**config.mk**
```make
export PLATFORM = asap7
export DESIGN_NAME = touch_region_controller
export DESIGN_NICKNAME = d
export VERILOG_FILES = /design/src/rtl/touch_region_controller_pkg.sv /design/src/rtl/touch_release_timer.sv /design/src/rtl/touch_region_controller.sv
export SDC_FILE = /design/constraint.sdc
export NUM_CORES = 1
export LEC_CHECK = 0
export BUFFER_PORTS_ARGS = -buffer_cell BUFx2_ASAP7_75t_R
export CAP_MARGIN = 20
export CORE_MARGIN = 1
export CORE_UTILIZATION = 55
export CORNER = TC
export CTS_CLUSTER_DIAMETER = 25
export DETAILED_ROUTE_END_ITERATION = 6
export PLACE_DENSITY = 0.9
export SLEW_MARGIN = 20
export SYNTH_ARGS = -nofsm -noshare
export SYNTH_HDL_FRONTEND = slang
export SYNTH_SLANG_ARGS = --single-unit
```
**constraint.sdc**
```tcl
# times in ps, capacitances in fF
create_clock -name Clock -period 360 [get_ports Clock]
set_input_delay 72 -clock Clock [delete_from_list [all_inputs] [get_ports Clock]]
set_output_delay 72 -clock Clock [all_outputs]
set_load 1 [all_outputs]
```
**src/rtl/touch_region_controller_pkg.sv**
```systemverilog
// Shared types and constants for the touch region controller.
package touch_region_controller_pkg;

  // Region FSM states.
  typedef enum logic [1:0] {
    StIdle,
    StSample,
    StArmed,
    StCommit
  } tr_state_e;

  // Screen region index: {Y msb, X top two bits}.
  typedef logic [2:0] region_t;

  localparam int unsigned NumRegions = 8;

  // Power-on colour of each region equals its own index.
  localparam logic [7:0][2:0] DefaultRgb = {3'd7, 3'd6, 3'd5, 3'd4, 3'd3, 3'd2, 3'd1, 3'd0};

  // Map the coordinate high bits onto a region index.
  function automatic region_t region_of(input logic [1:0] x_hi, input logic y_hi);
    return {y_hi, x_hi};
  endfunction

endpackage

```
**src/rtl/touch_release_timer.sv**
```systemverilog
// Saturating pen-up timer: counts consecutive Touch_En-low clocks and flags a release.
module touch_release_timer #(
  parameter int unsigned RELEASE_CYCLES = 16
) (
  input  logic Clock,
  input  logic Resetn,
  input  logic touch_en_i,
  output logic release_o
);

  localparam logic [7:0] Limit = 8'(RELEASE_CYCLES);

  logic [7:0] cnt_q, cnt_d;

  // Clear while the pen is down, otherwise count up and hold at the limit.
  always_comb begin
    cnt_d = cnt_q;
    if (touch_en_i) begin
      cnt_d = '0;
    end else if (cnt_q != Limit) begin
      cnt_d = cnt_q + 8'd1;
    end
  end

  // Counter register.
  always_ff @(posedge Clock or negedge Resetn) begin
    if (!Resetn) begin
      cnt_q <= '0;
    end else begin
      cnt_q <= cnt_d;
    end
  end

  // A pen-down in the same cycle masks the release so a late glitch still cancels it.
  assign release_o = (cnt_q == Limit) && !touch_en_i;

endmodule

```
**src/rtl/touch_region_controller.sv**
```systemverilog
// Debounces touch samples into a screen region and, on pen release, commits a
// colour change (increment or restore) to that region's RGB code.
module touch_region_controller
  import touch_region_controller_pkg::*;
#(
  parameter int unsigned DEBOUNCE_SAMPLES = 4,
  parameter int unsigned RELEASE_CYCLES   = 16
) (
  input  logic            Clock,
  input  logic            Resetn,
  input  logic            Touch_En,
  input  logic            Coord_En,
  input  logic [11:0]     X_Coord,
  input  logic [11:0]     Y_Coord,
  input  logic            Lock_I,
  input  logic            Mode_I,
  output logic [7:0][2:0] RGB_O,
  output logic [2:0]      Active_Region_O,
  output logic            Armed_O,
  output logic            Commit_O
);

  localparam logic [3:0] DebounceCnt = 4'(DEBOUNCE_SAMPLES);

  tr_state_e       state_q, state_d;
  region_t         cand_q, cand_d;
  logic [3:0]      count_q, count_d;
  logic [7:0][2:0] rgb_q, rgb_d;
  logic            commit_q, commit_d;

  logic    sample_valid;
  logic    release_hit;
  logic    commit_fire;
  region_t region;

  // Only the region-selecting coordinate bits matter.
  logic unused_coord_bits;
  assign unused_coord_bits = ^{X_Coord[9:0], Y_Coord[10:0]};

  assign sample_valid = Coord_En && Touch_En;
  assign region       = region_of(X_Coord[11:10], Y_Coord[11]);
  assign commit_fire  = (state_q == StCommit) && !Lock_I;

  touch_release_timer #(
    .RELEASE_CYCLES(RELEASE_CYCLES)
  ) u_release_timer (
    .Clock      (Clock),
    .Resetn     (Resetn),
    .touch_en_i (Touch_En),
    .release_o  (release_hit)
  );

  // Next-state logic: debounce the candidate region and arm/commit on release.
  always_comb begin
    state_d = state_q;
    cand_d  = cand_q;
    count_d = count_q;
    unique case (state_q)
      StIdle: begin
        if (sample_valid) begin
          cand_d  = region;
          count_d = 4'd1;
          state_d = (DebounceCnt == 4'd1) ? StArmed : StSample;
        end
      end
      StSample: begin
        if (release_hit) begin
          state_d = StIdle;
        end else if (sample_valid) begin
          if (region == cand_q) begin
            count_d = count_q + 4'd1;
            if (count_d == DebounceCnt) begin
              state_d = StArmed;
            end
          end else begin
            cand_d  = region;
            count_d = 4'd1;
          end
        end
      end
      StArmed: begin
        if (release_hit) begin
          state_d = StCommit;
        end else if (sample_valid && (region != cand_q)) begin
          cand_d  = region;
          count_d = 4'd1;
          if (DebounceCnt != 4'd1) begin
            state_d = StSample;
          end
        end
      end
      StCommit: begin
        state_d = StIdle;
      end
      default: begin
        state_d = StIdle;
      end
    endcase
  end

  // Colour update and commit pulse, applied only to the candidate region.
  always_comb begin
    rgb_d    = rgb_q;
    commit_d = 1'b0;
    if (commit_fire) begin
      commit_d = 1'b1;
      if (Mode_I) begin
        rgb_d[cand_q] = DefaultRgb[cand_q];
      end else begin
        rgb_d[cand_q] = rgb_q[cand_q] + 3'd1;
      end
    end
  end

  // State and output registers; reset discards any pending commit.
  always_ff @(posedge Clock or negedge Resetn) begin
    if (!Resetn) begin
      state_q  <= StIdle;
      cand_q   <= '0;
      count_q  <= '0;
      rgb_q    <= DefaultRgb;
      commit_q <= 1'b0;
    end else begin
      state_q  <= state_d;
      cand_q   <= cand_d;
      count_q  <= count_d;
      rgb_q    <= rgb_d;
      commit_q <= commit_d;
    end
  end

  assign RGB_O           = rgb_q;
  assign Active_Region_O = cand_q;
  assign Armed_O         = (state_q == StArmed);
  assign Commit_O        = commit_q;

endmodule
```
-- Word-level counts from Yosys, hierarchy flattened
Memories as Yosys holds them, arrays and structs flattened.
Cells that the tools add are included.
- flip-flop bits (word level): 42
- ROM bits: 24
- memories: 1
- input port bits: 30
- output and inout port bits: 29
- equality and inequality tests: 18
- add/subtract/negate cells: 3
- muxes and demuxes: 33
- order comparisons: 2
- reductions and logical operators: 13
- memories (name ; depth ; width ; rd ports ; clocked after memory_dff ; wr ports ; line ; text):
    (name not given) ; 8 ; 3 ; 1 ; 0 ; 0 ; touch_region_controller.sv:108 ; rgb_d[cand_q] = DefaultRgb[cand_q];
- operators by type and width (kind ; count):
    24-bit bitwise mux ; 2
    3-bit two-way mux ; 9
    24-bit two-way mux ; 1
    4-bit two-way mux ; 6
    8-bit two-way mux ; 2
    2-bit two-way mux ; 7
    4-bit case mux with 3 select lines ; 1
    2-bit != test, second input constant ; 5
    3-bit binary-select mux with 3-bit select ; 1
    3-bit demux with 3-bit select ; 1
    3-bit != test, second input constant ; 3
    3-bit case mux with 3 select lines ; 1
    8-bit by 1-bit adder with 8-bit output, second input constant ; 1
    8-bit by 5-bit equality test with 1-bit output, second input constant ; 1
    8-bit by 5-bit != test with 1-bit output, second input constant ; 1
    2-bit case mux with 4 select lines ; 1
    7-bit AND reduction ; 1
    6-bit AND reduction ; 1
    1-bit logical AND ; 5
    5-bit AND reduction ; 1
    4-bit by 1-bit adder with 4-bit output, second input constant ; 1
    2-bit equality test, second input constant ; 2
    4-bit by 3-bit equality test with 1-bit output, second input constant ; 1
    3-bit by 4-bit < comparator with 1-bit output, second input constant ; 1
    other kinds (12) ; 13

-- Longest topological paths before layout
- depth after elaboration: 7
- gate-level depth with buffers: 8
- gate-level depth less buffers: 7

-- Modules after synthesis
Synthesis repeated with hierarchy kept, for this count alone.
- cell total of the unflattened synthesis: 270
- area total of the unflattened synthesis: 37.004 sq um
- by module, submodules not included (module ; times used ; cells an instance ; area each (sq um)):
    touch_region_controller ; 1 ; 228 ; 30.662
    touch_release_timer ; 1 ; 42 ; 6.342

-- Least setup slack after synthesis
Ideal clock, no wire load.
- path type: register to register
- from: reg cand_q[1] (netlist: Active_Region_O[1])
- to: reg rgb_q (netlist bit RGB_O[11])
- stages on the path, launching flop included: 8
- data arrival time: 276.6 ps
- required time: 332.8 ps
- setup time: 27.2 ps
- setup slack: 56.2 ps
- period minus slack after synthesis: 303.8 ps
- path buffers: 0
- cells stage by stage: DFFASRHQNx1 > INVx3 > AND3x2 > AO221x2 > NOR2x2 > NAND2x1 > XNOR2x2 > OAI22x1
- cells in the longest elaborated chain, start to end: 6
- elaborated cells between the ends (all ways): 13
- RTL lines (what ; line ; text):
    start, declared ; touch_region_controller.sv:26 ; region_t cand_q, cand_d;
    start signal, assigned ; touch_region_controller.sv:125 ; cand_q <= cand_d;
    parallel branches: the longest is 5 deep, another holds 3-bit by 1-bit adder with 3-bit output ; -- ;
    24-bit two-way mux * ; touch_region_controller.sv:107 ; if (Mode_I) begin
    end signal, assigned ; touch_region_controller.sv:121 ; rgb_q <= DefaultRgb;
    end signal, assigned ; touch_region_controller.sv:127 ; rgb_q <= rgb_d;
    end, declared ; touch_region_controller.sv:28 ; logic [7:0][2:0] rgb_q, rgb_d;
Mark *: on every way between the ends. The select of a mux whose other input is x is not followed.
A chain may end at the register's enable or synchronous reset.

-- Worst setup path in the final report
- from: reg cand_q[1] (netlist: Active_Region_O[1])
- to: reg rgb_q (netlist bit RGB_O[5])
The elaborated chain is that of the path after synthesis.

==> results.md <==
- Outcome: finished, final reports clean
- Pwr/cell area: around 7900 nW/um^2
- CP delay by family, top: flip-flops
- Total power: between 300 and 400 uW
- CP peak stage delay: about 87 ps
- Crit path kind: flop to flop
- Die height: 10.0 um
- Total GRT Usage: 0.0825
- Initial Util: 0.568
- YS warnings: 1
- Clock tree root driver cell: BUFx2
- Final Critical Period: around 330 ps
- Worst slew margin: 0.362
- Pre-CTS setup slack: just over 30 ps
- Via/cell ratio: 6.43
- DP Wirelength: ~500 um
- Gr ovfl total: 0
- CP max stage cell: DFFASRHQNx1
- CP Cell Sequence: BUFx3 > OR3x1 > OA222x2 > OA21x2 > NAND2x1 > XNOR2x2 > OAI22x1
- Sw Pwr: around 130 uW
- Hold Crit Start: X_Coord[11]
- Yosys reg bits: 42
- Max-slew violation count: 0
- CTS tree: built
- CTS Buf Count: 5
- GR Util M4: 0.0237
- RR Startpoint: Active_Region_O[1]
- HP Class: primary input to flop
- Synth cell types: 40
- Skew-Pair Late Insertion Delay: approximately 54 ps
- Clock buffer depth: 2
- Post-route DRC: 0
- Most used DFF post-synth: DFFASRHQNx1
- Clock transition at path regs: around 34 ps
- Setup violators final: 0
- Reg2reg setup slack: between 20 and 30 ps
- Final Hold Viols: 0
- Hold Path Sink: Active_Region_O[1]
- DR pass1 iterations: 4
- Area growth, synth to finish: 17.1%
- Cell Area, Placed: 40.9 sq um
- P_int: 190 uW
- Largest net degree at the start of global routing: 43
- Post-Syn Area: 35.3 sq um
- Setup ws final: 25.3 ps
- Reg2Reg Depth: 7
- Routed len/inst: around 1.7 um
- Crit path arrival time: between 300 and 400 ps
- WP depth: 7
- Busiest layer in global routing: M2
- Synthesized instance count: about 250
- VDD IR-drop max: approximately 0.0023 V
- Clk_skew: around 5.5 ps
- Comb pwr share: 0.414
- CTS resizes: 0
- RSZ-0062 raised after global routing: false
- CP Max Fanout: 10
- Setup TNS: 0 ps
- Seq/Total Area, Yosys: 0.451
- Critical path capture point type: flop
- P_leak: slightly above 0.03 uW
- FP Rows: 29
- Crit path launch type: flop
- First-pass GRT wire length: 1060 um
- IO Pins: just under 60
- ANT nets after route: 0
- Required time of the worst setup path: 394 ps
- Layout Cell Area excl Fill: ~41 sq um
- Post-synthesis area per instance: ~0.14 sq um
- Core area: about 62 sq um
- DIE WIDTH: 10.0 um
- RePlAce Congestion: between 0.5 and 0.6
- M2 Track Usage GR: 0.180
- Final WL: 640 um
- Detailed Route Iter0 Violations: 28
- FMAX: 2990 MHz
- Post-CTS setup buffers: 0
- N_diodes: 0
- Share of async-settable or async-resettable flops after synthesis: 1.00
- Net Sw Frac: 0.414
- Layout Nets: between 300 and 400
- Part of the power in registers: 0.400
- Final period util: 0.930
- Vias in the first global route: between 2k and 2.5k
- Clock Power Share: 0.186
- Max-cap viol count: 0
- Vias: approximately 2.5k
- Cts hold-fix bufs: 0
- Cells on Worst Hold Path: 2
- Share of cells above drive strength 1: 0.305
- # clock sinks: 42
- Grt M3 use: 0.171
- Worst R2R End: RGB_O[5]
- Port bufs: 37
- Slew @ Worst Pin: a little over 200 ps
- Die area: ~100 sq um
- Total number of H-tree levels: 2
- Buf/Inv on CP: 1
synth_stat cells (5+ instances only):
cell | count | area share
OR3x1 | 13 | 0.032
AND2x2 | 15 | 0.037
AND4x1 | 6 | 0.017
AO21x1 | 16 | 0.040
DFFASRHQNx1 | 42 | 0.45
OA21x2 | 12 | 0.035
AOI22x1 | 6 | 0.025
AND3x1 | 7 | 0.017
AOI21x1 | 5 | 0.017
NOR2x1 | 15 | 0.037
OAI22x1 | 6 | 0.025
BUFx2 | 6 | 0.012
NAND2x1 | 19 | 0.047
INVx1 | 36 | 0.045
placed cells by master, fill, tap and decap left out, types with 7 or more instances in the layout:
| cell | synthesis | layout |
|---|---|---|
| AO21x1 | 16 | 16 |
| INVx1 | 36 | 36 |
| TIEHIx1 | 1 | 42 |
| NAND2x1 | 19 | 19 |
| AND3x1 | 7 | 7 |
| DFFASRHQNx1 | 42 | 42 |
| OA21x2 | 12 | 12 |
| NOR2x1 | 15 | 15 |
| OR3x1 | 13 | 13 |
| BUFx2 | 6 | 44 |
| AND2x2 | 15 | 15 |
power groups by stage:
stage               clock network [uW]  registers (uW)  logic (uW)
global route                      64.9             131         141
detailed placement                   0             134         134
global placement                     0             133         133
CTS                               61.5             130         134
finish                            60.5             130         135
floorplan                            0             132         118
kinds of logic after synthesis:
group,after synthesis,synth area share
flip-flops,42,0.451
adder cells (fa/ha/maj),1,0.00371
AO/OA/AOI/OAI,55,0.179
AND/OR/NAND/NOR,89,0.232
buffers and inverters,50,0.0875
XOR/XNOR,10,0.0462
other,1,0.00124
worst register-to-register path, delay by kind of cell, from the launching register on:
family | cells | stage delay (ps)
AO/OA/AOI/OAI | 3 | 80
XOR/XNOR | 1 | 56
buffers and inverters | 1 | 41
flip-flops | 1 | 87
AND/OR/NAND/NOR | 2 | 52
area by class of cell:
| class | count | area (sq um) |
|---|---|---|
| Fill cell | 347 | 20.8 |
| Tap cell | 58 | 1.69 |
| Clock buffer | 7 | 0.510 |
| Multi-Input combinational cell | 155 | 16.3 |
| Timing Repair Buffer | 42 | 3.25 |
| Sequential cell | 42 | 15.9 |
| Tie cell | 42 | 1.84 |
| Inverter | 40 | 1.90 |
metrics by stage:
step                       util  hold WS, ps  instances
after floorplan               -         45.3        289
after global placement    0.658         56.6        379
after detailed placement  0.658         57.0        379
after CTS                 0.666         34.7        386
after global routing      0.666         31.2        386
final                     0.666         36.1        386
worst max-delay path by stage:
stage                 to                from  slack [ps]
6_report        RGB_O[5]  Active_Region_O[1]          25
3_3_place_gp    RGB_O[2]  Active_Region_O[1]          34
2_1_floorplan  RGB_O[11]  Active_Region_O[1]          56
5_1_grt         RGB_O[2]  Active_Region_O[1]          19
4_1_cts         RGB_O[5]  Active_Region_O[1]          27
3_5_place_dp    RGB_O[5]  Active_Region_O[1]          31
layer usage:
| layer | part of all wire | wire length [um] |
|---|---|---|
| M2 | 0.34 | 220 |
| M3 | 0.51 | 329 |
| M4 | 0.10 | 66 |
| M5 | 0.036 | 23 |
| M6 | 0 | 0 |
| M7 | 0 | 0 |
state kept, by name (all words and copies together) (netlist names):
signal / count
state_q: 2
Commit_O: 1
count_q: 4
u_release_timer.cnt_q: 8
Active_Region_O: 3
RGB_O: 24
(Power assumes the default switching activity.)
